### config.mk
export PLATFORM = asap7
export DESIGN_NAME = mem_arbiter
export DESIGN_NICKNAME = d
export VERILOG_FILES = /design/src/rtl/mem_pkg.sv /design/src/rtl/mem_arbiter.sv
export SDC_FILE = /design/constraint.sdc
export NUM_CORES = 1
export LEC_CHECK = 0
export ABC_AREA = 1
export BUFFER_PORTS_ARGS = -buffer_cell BUFx4_ASAP7_75t_R
export CAP_MARGIN = 20
export CORE_ASPECT_RATIO = 0.6
export CORE_UTILIZATION = 40
export CORNER = TC
export CTS_CLUSTER_DIAMETER = 50
export CTS_CLUSTER_SIZE = 30
export DETAILED_ROUTE_END_ITERATION = 16
export PLACE_DENSITY = 0.69
export SETUP_SLACK_MARGIN = 5.0
export SLEW_MARGIN = 20
export SYNTH_ARGS = -nofsm -noshare
export SYNTH_HDL_FRONTEND = slang
export SYNTH_SLANG_ARGS = --single-unit
### constraint.sdc
# times in ps, capacitances in fF
create_clock -name clk -period 300 [get_ports clk]
set_input_delay 60 -clock clk [delete_from_list [all_inputs] [get_ports clk]]
set_output_delay 60 -clock clk [all_outputs]
set_load 2 [all_outputs]
### src/rtl/mem_pkg.sv
// mem_pkg: shared types and constants for the main-memory arbiter.
//   LINE_W        - width of one cache line (4 x 32-bit words)
//   LINE_ADDR_W   - width of a line address
//   arb_state_t   - arbiter FSM states
//   req_id_t      - identifies which cache owns the current transaction
package mem_pkg;

  localparam int LINE_W      = 128;
  localparam int LINE_ADDR_W = 26;

  typedef enum logic [1:0] {
    IDLE,
    BUSY,
    RESP
  } arb_state_t;

  typedef enum logic {
    REQ_I,
    REQ_D
  } req_id_t;

endpackage

### src/rtl/mem_arbiter.sv
// mem_arbiter: serialises I-cache and D-cache line requests onto a single-port
// RAM that answers combinationally. It adds a fixed LATENCY cycles per access
// and returns each completion as a one-cycle ready pulse.
//
// Ports:
//   clk, reset (async, active-low)
//   ic_req/ic_addr        -> I-cache line fill request (read only)
//   ic_ready/ic_line      <- I-cache completion pulse and returned line
//   dc_req/dc_we/dc_addr/dc_wdata -> D-cache fill (we=0) or writeback (we=1)
//   dc_ready/dc_line      <- D-cache completion pulse and returned line
//   mem_rd_addr/mem_rd_data       -> RAM read port
//   mem_wr_addr/mem_wr_data/mem_we -> RAM write port
module mem_arbiter
  import mem_pkg::*;
#(
  parameter int LATENCY     = 5,
  parameter int LINE_ADDR_W = mem_pkg::LINE_ADDR_W,
  parameter int LINE_W      = mem_pkg::LINE_W
) (
  input  logic                   clk,
  input  logic                   reset,
  input  logic                   ic_req,
  input  logic [LINE_ADDR_W-1:0] ic_addr,
  output logic                   ic_ready,
  output logic [LINE_W-1:0]      ic_line,
  input  logic                   dc_req,
  input  logic                   dc_we,
  input  logic [LINE_ADDR_W-1:0] dc_addr,
  input  logic [LINE_W-1:0]      dc_wdata,
  output logic                   dc_ready,
  output logic [LINE_W-1:0]      dc_line,
  output logic [LINE_ADDR_W-1:0] mem_rd_addr,
  input  logic [LINE_W-1:0]      mem_rd_data,
  output logic [LINE_ADDR_W-1:0] mem_wr_addr,
  output logic [LINE_W-1:0]      mem_wr_data,
  output logic                   mem_we
);

  localparam int CW = $clog2(LATENCY + 1);
  localparam logic [CW-1:0] CNT_LAST = CW'(LATENCY - 1);

  arb_state_t             r_state;
  arb_state_t             w_state_nxt;
  logic [CW-1:0]          r_cnt;
  req_id_t                r_last_grant;
  req_id_t                r_id;
  logic [LINE_ADDR_W-1:0] r_addr;
  logic                   r_we;
  logic [LINE_W-1:0]      r_wdata;
  logic [LINE_W-1:0]      r_ic_line;
  logic [LINE_W-1:0]      r_dc_line;

  logic                   w_grant;
  req_id_t                w_grant_id;
  logic                   w_last_cycle;

  assign w_last_cycle = (r_state == BUSY) && (r_cnt == CNT_LAST);

  // Next-state and grant selection. Under contention the side that did not
  // win last time is served, so neither cache can starve the other.
  always_comb begin
    w_state_nxt = r_state;
    w_grant     = 1'b0;
    w_grant_id  = REQ_I;
    case (r_state)
      IDLE: begin
        if (ic_req && dc_req) begin
          w_grant    = 1'b1;
          w_grant_id = (r_last_grant == REQ_I) ? REQ_D : REQ_I;
        end else if (ic_req) begin
          w_grant    = 1'b1;
          w_grant_id = REQ_I;
        end else if (dc_req) begin
          w_grant    = 1'b1;
          w_grant_id = REQ_D;
        end
        if (w_grant) begin
          w_state_nxt = BUSY;
        end
      end
      BUSY: begin
        if (w_last_cycle) begin
          w_state_nxt = RESP;
        end
      end
      RESP:    w_state_nxt = IDLE;
      default: w_state_nxt = IDLE;
    endcase
  end

  always_ff @(posedge clk or negedge reset) begin
    if (!reset) begin
      r_state      <= IDLE;
      r_cnt        <= '0;
      r_last_grant <= REQ_I;
      r_id         <= REQ_I;
      r_addr       <= '0;
      r_we         <= 1'b0;
      r_wdata      <= '0;
      r_ic_line    <= '0;
      r_dc_line    <= '0;
    end else begin
      r_state <= w_state_nxt;
      case (r_state)
        IDLE: begin
          r_cnt <= '0;
          // Request inputs are frozen here for the rest of the transaction.
          if (w_grant) begin
            r_id <= w_grant_id;
            if (w_grant_id == REQ_D) begin
              r_addr  <= dc_addr;
              r_we    <= dc_we;
              r_wdata <= dc_wdata;
            end else begin
              r_addr <= ic_addr;
              r_we   <= 1'b0;
            end
          end
        end
        BUSY: begin
          if (w_last_cycle) begin
            r_cnt <= '0;
            if (!r_we) begin
              if (r_id == REQ_I) begin
                r_ic_line <= mem_rd_data;
              end else begin
                r_dc_line <= mem_rd_data;
              end
            end
          end else begin
            r_cnt <= r_cnt + 1'b1;
          end
        end
        RESP: begin
          r_last_grant <= r_id;
        end
        default: r_cnt <= '0;
      endcase
    end
  end

  assign ic_ready    = (r_state == RESP) && (r_id == REQ_I);
  assign dc_ready    = (r_state == RESP) && (r_id == REQ_D);
  assign ic_line     = r_ic_line;
  assign dc_line     = r_dc_line;
  assign mem_rd_addr = r_addr;
  assign mem_wr_addr = r_addr;
  assign mem_wr_data = r_wdata;
  // Combinational from state so an asynchronous reset drops it at once.
  assign mem_we      = w_last_cycle && r_we;

endmodule

=== Word level (Yosys, flattened, before mapping) ===
Cells that the tools add are included.

* Register bits after elaboration: 418
* Word-level logic and storage cells: 44
* Input bits: 313
* Output and inout port bits: 439

* Add/sub/neg operators: 1
* Equality and inequality tests: 5
* Bitwise operators: 2
* Reductions and logical operators: 11
* Muxes and demuxes: 16

{| class="wikitable"
|+ Operators with widths
! kind !! count
|-
| 26-bit 2-to-1 mux || 1
|-
| 1-bit 2-to-1 mux || 10
|-
| 4-bit AND reduction || 2
|-
| 3-bit case mux with 2 select lines || 1
|-
| 1-bit logical AND || 5
|-
| 2-bit 2-to-1 mux || 2
|-
| 2-bit case mux with 2 select lines || 1
|-
| 2-bit AND reduction || 2
|-
| 3-bit by 1-bit adder with 3-bit output, second input constant || 1
|-
| 3-bit equality test, second input constant || 1
|-
| 3-bit 2-to-1 mux || 1
|-
| 3-bit AND reduction || 1
|-
| 2-bit by 1-bit equality test with 1-bit output, second input constant || 1
|-
| 2-bit equality test, second input constant || 1
|-
| 2-bit logical NOT || 1
|-
| 2-bit by 1-bit != test with 1-bit output, second input constant || 1
|-
| 2-bit != test, second input constant || 1
|-
| 1-bit inverter || 2
|}

=== Longest topological paths before layout ===
Gate-level depths: netlist of the first run.

* Word-level depth: 6
* Mapped depth: 8
* Mapped depth without buffers: 6

=== Least setup slack after synthesis of the first run ===
OpenSTA, ideal clock, no wires.

* Path type: flip-flop to flip-flop
* From: reg r_cnt[0]
* To: reg r_dc_line[100], in the netlist dc_line[100]
* Data required time: 277.0 ps
* Period minus slack after synthesis: 259.5 ps
* Arrival time: 236.5 ps
* Slack: 40.5 ps
* Stages on the path, launching flop included: 8
* Cell sequence: DFFASRHQNx1 -> NAND2x1 -> NOR2x2 -> NAND3x2 -> BUFx12f -> BUFx12f -> NOR3x1 -> NOR2x1

* Word-level cells in the longest chain between the ends: 3

{| class="wikitable"
|+ RTL lines
! element !! RTL line !! source
|-
| from (decl) || mem_arbiter.sv:44 || <nowiki>logic [CW-1:0] r_cnt;</nowiki>
|-
| from (signal assigned) || mem_arbiter.sv:131 || <nowiki>r_cnt <= r_cnt + 1'b1;</nowiki>
|-
| 3-bit equality test || mem_arbiter.sv:57 || <nowiki>assign w_last_cycle = (r_state == BUSY) && (r_cnt == CNT_LAST);</nowiki>
|-
| 1-bit logical AND || mem_arbiter.sv:57 ||
|-
| 4-bit AND reduction (no source line) || n/a ||
|-
| to (signal assigned) || mem_arbiter.sv:127 || <nowiki>r_dc_line <= mem_rd_data;</nowiki>
|-
| to (decl) || mem_arbiter.sv:51 || <nowiki>logic [LINE_W-1:0] r_dc_line;</nowiki>
|}

Every way passes these cells.
A chain may end at the register's enable or synchronous reset.

=== Final worst setup path of the first run ===
* From: reg r_state[1]
* To: reg r_dc_line[96], in the netlist dc_line[96]

* Word-level cells in the longest chain between the ends: 3

{| class="wikitable"
|+ RTL lines
! element !! RTL line !! source
|-
| from (decl) || mem_arbiter.sv:42 || <nowiki>arb_state_t r_state;</nowiki>
|-
| from (signal assigned) || mem_arbiter.sv:103 || <nowiki>r_state <= w_state_nxt;</nowiki>
|-
| 2-bit by 1-bit equality test with 1-bit output * || mem_arbiter.sv:57, mem_arbiter.sv:104 ||
|-
| 1-bit logical AND || mem_arbiter.sv:57 ||
|-
| 4-bit AND reduction (no source line) * || n/a ||
|}

Mark *: on every way between the ends. The rest lies on a longest branch, timed or not.

==> results.md, run 1 <==
- Status: complete, but fails checks
- Failing checks: negative setup slack
- Max Fanout on Critical Path: 19
- Final nets: 3971
- Pins Over Slew Limit: 0
- Distinct cells, synth: 23
- Layout cell share with drive strength beyond 1: 0.357
- Max-slew headroom: 0.497
- Clk buf depth: 3
- FMAX: roughly 3300 MHz
- Pwr per Cell Area: 21800 nW/um^2
- First-pass GRT wire length: between 10000 and 15000 um
- Endpoints failing hold: 0
- Total power: 0.0102 W
- Setup Crit Path Kind: flip-flop to flip-flop
- WP data arrival: 378 ps
- Drt first-iter violations: ~510
- All-layer global routing usage: 0.113
- Seq/Total Area, Yosys: 0.480
- Worst Skew: slightly below 9 ps
- Clock Sinks: between 400 and 500
- Main flop type after synthesis: DFFASRHQNx1
- Maxcap violations: 0
- H-Tree Depth: 1
- Die Span X: 39.1 um
- Vias in the first global route: between 20000 and 25000
- Root buf cell: BUFx8
- Vias/cell: approximately 6.6
- WP data required: 372 ps
- Area delta synth->final: 42.4%
- Total die area: 947 um^2
- Post-synth ARST share: 1.00
- Worst path max stage delay: between 60 and 70 ps
- Final min period: ~300 ps
- Fillers: between 4000 and 5000
- Footprint of the multi-input gates: 137 um^2
- Top-count cell post-synth: INVx1
- Worst path slowest cell: DFFASRHQNx1
- Drt wl/cell: approximately 2.5 um
- Cell row count: 82
- DP Worst Slack: around 9.5 ps
- Synth top area share: 0.480
- DP HPWL: approximately 7100 um
- Hold slack final: ~6.7 ps
- Yosys top cell by area: DFFASRHQNx1
- I/O Buffers: about 750
- Maximum vdd drop: approximately 0.011 V
- Post-Route WL: around 9500 um
- Final Cycle Share: 1.02
- Final Setup Violations: 24
- Worst Hold Class: primary input to flip-flop
- Gate Count Post-Synth: 2200
- Syn Std Cell Area: 330 um^2
- Largest net degree at the start of global routing: 51
- CP startpoint kind: flip-flop
- Number of I/O pins: 752
- Core footprint: just over 800 um^2
- Worst-path clk slew: ~24 ps
- DR vias: roughly 25000
- Mean Syn Cell Area: about 0.15 um^2
- Drt first pass iters: 4
- Leak pwr: around 350 nW
- Endpoint class of the critical path: flip-flop
- Die Span Y: around 24 um
- Total gr overflow: 0
- Unrepaired setup endpoints after global routing: yes
- Synth area leaders: DFFASRHQNx1 (48%), NOR3x1 (12%), NOR2x1 (11%)
- Worst-Skew Late Latency: approximately 90 ps
- CTS buffer count: 17
- Synth Register Bits: ~420
- Storage cell area: 158 um^2
- Inserted Diodes: 0
- Worst path cell trace: INVx2, NOR2x2, BUFx3, NAND3x2, BUFx6f, BUFx4f, BUFx16f, NOR3x1, NOR2x1
- Synth cell count leaders: INVx1 (445), DFFASRHQNx1 (418), NOR2x1 (414)
- Synth warn: 1
- Routability cong.: between 0.5 and 0.6
- Initial Util: 0.402
- Tightest Pin Transition: 161 ps
- Post-detailed-route count of antenna-violating nets: 0
- Worst Slack Setup Final: -6.06 ps
- CTS tree: built
- # DRC: 0
-- placed cells by master (no fill, tap or decap), types with 2 or more instances in the layout --
cell type	count
DFFASRHQNx1	418
AOI21x1	256
INVx2	3
AND3x1	2
NOR3x2	56
OAI21x1	26
AO21x1	158
NOR3x1	201
BUFx16f	19
BUFx8	4
BUFx10	6
BUFx3	49
TIEHIx1	418
NAND2x1	30
NOR2x1	396
BUFx12f	43
BUFx2	287
BUFx4	752
INVx1	444
NAND3x2	2
BUFx6f	47
BUFx4f	9
NOR2x2	20
-- cell type report --
cell class / instances / area share
Sequential cell: 418 / 0.337
Clock buffer: 18 / 0.0111
Inverter: 449 / 0.0422
Multi-Input combinational cell: 1154 / 0.292
Tap cell: 206 / 0.0128
Tie cell: 418 / 0.0389
Timing Repair Buffer: 1200 / 0.265
-- final timing paths --
| path | start | to | slack (ps) | cells after the start |
|---|---|---|---|---|
| hold / removal | dc_addr[22] | mem_rd_addr[22] | 7 | 4 |
| setup / recovery | r_state[1] | dc_line[96] | -6 | 9 |
| max in group asynchronous | reset | ic_line[118] | 188 | 4 |
| min in group asynchronous | reset | dc_line[79] | 14 | 3 |
| hold reg to reg | dc_line[25] | dc_line[25] | 68 | 3 |
| setup reg to reg | r_state[1] | dc_line[96] | -6 | 9 |
-- layer usage --
metal  vias up  routed length (um)  part of all wire  global-route usage
M1        9124                   -                 -                   -
M2       13800                3250              0.34               0.253
M3        1854                4220              0.45               0.207
M4         593                1200              0.13              0.0470
M5           6                 796             0.084              0.0515
M6           6                  14            0.0015             0.00175
M7           -                   0                 0                   0
-- per-stage QoR --
stage          cells  cell area, um^2  setup TNS (ps)   util
2_1_floorplan   2617              348               0      -
3_3_place_gp    3503              421               0  0.514
3_5_place_dp    3503              421               0  0.514
4_1_cts         3818              449           -34.4  0.548
5_1_grt         3863              470            -990  0.573
6_report        3863              470           -57.9  0.573
-- where the power goes --
part | internal, W | leakage (nW) | switching (W)
Sequential | 0.00288 | 75.3 | 0.000380
Combinational | 0.00277 | 262 | 0.00330
Clock | 0.000370 | 8.12 | 0.000529
-- logic make-up after synthesis --
logic type,after synthesis,share of synthesized area
other,1,0.000133
xor gates and xnor gates,1,0.000486
DFF,418,0.480
buffers and inverters,627,0.129
and+or+nand+nor,709,0.247
AOI/OAI and AO/OA,444,0.143
-- worst max-delay path, delay by kind of cell, from the launching register on --
family                 cells  cell delay, ps
buffers and inverters      5             116
and+or+nand+nor            4              76
DFF                        1              67
-- sequential cells by signal, summed over array words and instances, names as in the netlist, 2 cells and up --
name and flops:
mem_wr_data 128, r_cnt 3, dc_line 128, mem_rd_addr 26, ic_line 128, r_state 2
-- repair_timing --
action | 4_1_cts | 5_1_grt
resized for setup | 15 | 205
hold endpoints to repair | 460 | 1
endpoints found under the setup margin | 3 | 323
cloned | 1 | 21
pin swaps | 3 | 11
setup buffers | 10 | 29
hold buffers | 286 | 1
No activity file was read; power rests on OpenSTA's default activity.
==> run 2, diff against run 1 <==
REMOVE_ABC_BUFFERS = 1   (was unset)
==> results.md, run 2 (synthesis results as in run 1) <==
- Final Instance Area: between 400 and 500 um^2
- Worst Hold Class: primary input to flip-flop
- Die Span X: 39.1 um
- Max Fanout on Critical Path: 2
- CTS buffer count: 17
- Post-detailed-route count of antenna-violating nets: 0
- Drt first-iter violations: approximately 500
- Die Span Y: roughly 24 um
- Setup Crit Path Kind: flip-flop to primary output
- CTS tree: built
- Footprint of the multi-input gates: approximately 130 um^2
- Layout cell share with drive strength beyond 1: 0.333
- Pins Over Slew Limit: 0
- Failing checks: negative setup slack
- Reg power frac: 0.324
- Vias in the first global route: roughly 23000
- Final nets: slightly below 4000
- WP data required: 240 ps
- Drt wl/cell: 2.34 um
- Maximum vdd drop: 0.0120 V
- Leak pwr: roughly 320 nW
- Final Cycle Share: 1.03
- Area delta synth->final: 37.9%
- Largest net degree at the start of global routing: 66
- Maxcap violations: 0
- First-pass GRT wire length: between 10000 and 15000 um
- Core footprint: 820 um^2
- Final min period: 310 ps
- Worst-path clk slew: around 22 ps
- P_int: around 0.0059 W
- H-Tree Depth: 1
- I/O Buffers: ~750
- Dpl cells: 3499
- Worst-Skew Late Latency: 91 ps
- Setup TNS: -15.6 ps
- Final core utilization: 0.555
- Fillers: approximately 4000
- Pwr per Cell Area: between 20000 and 25000 nW/um^2
- Drt first pass iters: 4
- Cell row count: between 80 and 90
- Inserted Diodes: 0
- Endpoint class of the critical path: primary output
- Routability cong.: 0.592
- Worst Skew: around 9.5 ps
- # DRC: 0
- Clk buf depth: 3
- All-layer global routing usage: 0.110
- Tightest Pin Transition: 231 ps
- CP startpoint kind: flip-flop
- Commonest non-fill, non-tap cell in the layout: BUFx4
- Area after DPL: approximately 420 um^2
- Unrepaired setup endpoints after global routing: yes
- Max-slew headroom: 0.278
- Clock Sinks: roughly 420
- Total die area: between 900 and 1000 um^2
- FMAX: 3230 MHz
- Status: complete, but fails checks
- Total gr overflow: 0
- Initial Util: 0.402
- Non-filler cells, final: 3835
- DR vias: 24800
- Final Setup Violations: 2
- Vias/cell: about 6.5
- Sw power: 0.00409 W
- Endpoints failing hold: 0
- Number of I/O pins: 752
- Clk pwr share: 0.089
- WP data arrival: 250 ps
- Worst Slack Setup Final: -9.94 ps
- Combinational power share: 0.587
- R2r setup slk: approximately 5.6 ps
- Commonest non-fill, non-tap cells in the layout: BUFx4 (749), INVx1 (444), DFFASRHQNx1 (418), TIEHIx1 (418), NOR2x1 (414)
- Storage cell area: 158 um^2
- DP HPWL: slightly below 7000 um
- Root buf cell: BUFx8
- Post-Route WL: 8990 um
- Sw Ratio: 0.409
-- run 2: metrics by stage --
stage	worst slack [ps]	total power (W)	hold WS (ps)
6_report	-9.94	0.00999	8.87
2_1_floorplan	-3315	0.00631	38.8
4_1_cts	-24.2	0.00995	0.117
3_5_place_dp	10.1	0.00896	68.4
3_3_place_gp	16.8	0.00893	69.4
5_1_grt	-22.0	0.0104	1.61
-- run 2: power groups by stage --
| stage | clock network (W) | logic (W) | registers [W] |
|---|---|---|---|
| floorplan | 0 | 0.00303 | 0.00328 |
| global placement | 0 | 0.00565 | 0.00328 |
| detailed placement | 0 | 0.00567 | 0.00329 |
| CTS | 0.000903 | 0.00580 | 0.00324 |
| global route | 0.000952 | 0.00613 | 0.00328 |
| finish | 0.000889 | 0.00586 | 0.00324 |
-- run 2: repair_timing --
action / CTS / global route
hold endpoints to repair: 477 / 0
setup endpoints to repair: 3 / 217
cloned: 1 / 8
resized for setup: 17 / 83
pin swaps: 2 / 14
hold buffers: 288 / 0
setup buffers: 8 / 14
-- run 2: area by class of cell --
type                    instances  share of cell area
repair buffers               1171               0.259
clock buffers                  18              0.0114
tie cells                     418              0.0402
repair inverters                1            0.000256
flip-flops and latches        418               0.348
well taps                     206              0.0132
multi-input cells            1154               0.284
inverters                     449              0.0437
-- run 2: per-layer routing --
| metal | routed length (um) | track usage | vias to the layer above |
|---|---|---|---|
| M1 | - | - | 9114 |
| M2 | 3180 | 0.256 | 13300 |
| M3 | 3950 | 0.201 | 1818 |
| M4 | 1220 | 0.0512 | 619 |
| M5 | 625 | 0.0373 | 4 |
| M6 | 6 | 0.000649 | 0 |
| M7 | 0 | 0 | - |
-- run 2: path summary, 6_finish.rpt --
path | start | to | cells past startpoint
worst min register to register | dc_line[112] | dc_line[112] | 3
worst max register to register | r_state[0] | mem_wr_data[68] | 7
worst min-delay path | dc_addr[6] | mem_rd_addr[6] | 4
worst max-delay path | r_id | ic_ready | 4
min in group asynchronous | reset | dc_line[92] | 4
max in group asynchronous | reset | ic_line[65] | 5
-- run 2: worst max-delay path, stage by stage (launching register included) --
cell and delay, ps:
DFFASRHQNx1 65, BUFx10 30, BUFx6f 18, AND3x1 26, BUFx6f 19
==> run 3, diff against run 2 <==
ABC_AREA = unset   (was 1)
GPL_ROUTABILITY_DRIVEN = 0   (was unset)
GPL_TIMING_DRIVEN = 0   (was unset)
PLACE_DENSITY = 0.71   (was 0.69)
==> results.md, run 3 <==
- Seq/Total Area, Yosys: 0.574
- Distinct cells, synth: 26
- Top-count cell post-synth: DFFASRHQNx1
- Cell row count: 75
- Endpoints failing hold: 0
- WP data arrival: around 440 ps
- Largest net degree at the start of global routing: ~110
- I/O Buffers: ~750
- Synth area leaders: DFFASRHQNx1 (57%), AND4x1 (9.5%), AO21x2 (8.1%)
- Final Setup Violations: between 200 and 250
- Worst path cell trace: INVx2, AND5x2, BUFx16f, BUFx3, BUFx12f, BUFx4f, NAND3x2, BUFx6f, BUFx12f, BUFx12f, BUFx12f, BUFx12f, AO21x2
- Launch point of the worst reg-to-reg path: r_state[0]
- Post-synth ARST share: 1.00
- Vias in the first global route: between 20000 and 25000
- # DRC: 0
- CTS tree: built
- Drt wl/cell: around 2.8 um
- FMAX: 2810 MHz
- Largest delay share family, worst path: buffers and inverters
- Critical path buffer and inverter count: 10
- Inserted Diodes: 0
- Final min period: 356 ps
- Max-slew headroom: 0.117
- Root buf cell: BUFx8
- Number of I/O pins: ~750
- Worst Skew: about 9.8 ps
- Drt first pass iters: 4
- Non-filler cells, final: 3302
- Commonest non-fill, non-tap cells in the layout: BUFx4 (749), DFFASRHQNx1 (418), TIEHIx1 (418)
- Dpl cells: between 3000 and 4000
- All-layer global routing usage: 0.131
- Failing checks: negative setup slack
- Worst path slowest cell: DFFASRHQNx1
- Pwr per Cell Area: between 20000 and 25000 nW/um^2
- Synth Register Bits: ~420
- Commonest non-fill, non-tap cell in the layout: BUFx4
- H-Tree Depth: 1
- Worst path max stage delay: slightly below 70 ps
- Final nets: 3428
- Post-Route WL: 9140 um
- Total die area: between 800 and 900 um^2
- Final Cycle Share: 1.19
- DR vias: roughly 24000
- Clock Sinks: around 420
- Yosys top cell by area: DFFASRHQNx1
- Worst-path clk slew: roughly 26 ps
- Status: complete, but fails checks
- Area delta synth->final: 48.8%
- Critical path launch point: r_state[0]
- Die Span Y: about 22 um
- HP Start: mem_rd_data[116]
- Pins Over Slew Limit: 0
- Core footprint: 686 um^2
- Worst Slack Setup Final: -56.2 ps
- Total gr overflow: 0
- Synth top area share: 0.574
- First-pass GRT wire length: 13200 um
- Endpoint class of the critical path: flip-flop
- Unrepaired setup endpoints after global routing: yes
- DP HPWL: 6470 um
- Setup Crit Path Kind: flip-flop to flip-flop
- Clk buf depth: 3
- WP data required: about 380 ps
- Tightest Pin Transition: roughly 280 ps
- Maxcap violations: 0
- Post-detailed-route count of antenna-violating nets: 0
- Layout cell share with drive strength beyond 1: 0.442
- Mean Syn Cell Area: approximately 0.15 um^2
- Max Fanout on Critical Path: 7
- Synth warn: 1
- Final core utilization: 0.599
- CP startpoint kind: flip-flop
- Die Span X: 35.9 um
- Syn Std Cell Area: between 200 and 300 um^2
- Vias/cell: about 7
- Worst Hold Class: primary input to flip-flop
- Maximum vdd drop: ~0.007 V
- Worst-Skew Late Latency: 92 ps
- Most frequent CP cell: BUFx12f
- CTS buffer count: 17
- Synth cell count leaders: DFFASRHQNx1 (418), INVx1 (415), AND4x1 (256)
- Gate Count Post-Synth: approximately 1900
- Drt first-iter violations: 641
- Initial Util: 0.403
- Leak pwr: between 300 and 400 nW
- Main flop type after synthesis: DFFASRHQNx1
-- run 3: cells by family (layout without fill, tap and decap cells) --
logic type / after synthesis / in the layout / share of synthesized area
buf+inv: 596 / 1401 / 0.116
simple gates: 426 / 427 / 0.150
xor+xnor: 1 / 1 / 0.000581
flops: 418 / 418 / 0.574
compound gates: 447 / 449 / 0.160
other cells: 1 / 418 / 0.000158
-- run 3: worst paths after layout --
kind / endpoint / cells after the start / slack (ps)
setup / recovery: dc_line[84] / 13 / -56
hold / removal: dc_line[116] / 3 / 7
setup reg to reg: dc_line[84] / 13 / -56
hold reg to reg: mem_wr_data[15] / 2 / 69
max in group asynchronous: ic_line[54] / 6 / 46
min in group asynchronous: mem_wr_data[91] / 4 / 21
-- run 3: routing by layer --
layer	wire, um	GRT usage	vias to the layer above
M3	4170	0.253	2115
M2	2820	0.269	12700
M7	0	0	-
M1	-	-	8107
M6	0	0	2
M4	1210	0.0564	680
M5	940	0.0752	6
-- run 3: metrics by stage --
stage          hold slack [ps]  setup TNS, ps  setup WS, ps  cell area (um^2)  power, W
3_5_place_dp              62.3         -38281          -225               379   0.00753
6_report                  6.80          -7760         -56.2               411   0.00892
2_1_floorplan             38.8        -360004         -1259               281   0.00529
5_1_grt                  0.500          -9915         -65.7               411   0.00918
4_1_cts                   2.82          -6465         -58.9               407   0.00886
3_3_place_gp              60.7        -642285         -2190               363   0.00709
-- run 3: report_power, final --
group	leakage, nW	total, W	internal, W	switching [W]
clock	8.12	0.000887	0.000369	0.000518
sequential	67.5	0.00286	0.00261	0.000253
combinational	307	0.00517	0.00278	0.00239
total	382	0.00892	0.00576	0.00316
-- run 3: area by class of cell --
cell class	count	area, um^2
repair buffers	966	118
fillers	3307	275
well taps	188	5.48
clock buffers	18	5.19
multi-input cells	877	86.6
repair inverters	1	0.117
inverters	416	18.4
tie cells	418	18.3
flip-flops and latches	418	158
-- run 3: worst register-to-register path: stages (launching register included) --
cell and delay [ps]:
DFFASRHQNx1 68, INVx2 16, AND5x2 46, BUFx16f 23, BUFx3 18, BUFx12f 17, BUFx4f 18, NAND3x2 12
BUFx6f 22, BUFx12f 19, BUFx12f 19, BUFx12f 21, BUFx12f 23, AO21x2 25
-- run 3: repair_timing --
item | 4_1_cts | 5_1_grt
pin swaps | 42 | 8
setup endpoints to repair | 412 | 352
hold buffers | 4 | 1
cloned | 32 | 7
gates resized for setup | 174 | 37
endpoints found under the hold margin | 49 | 1
setup buffers | 84 | 18
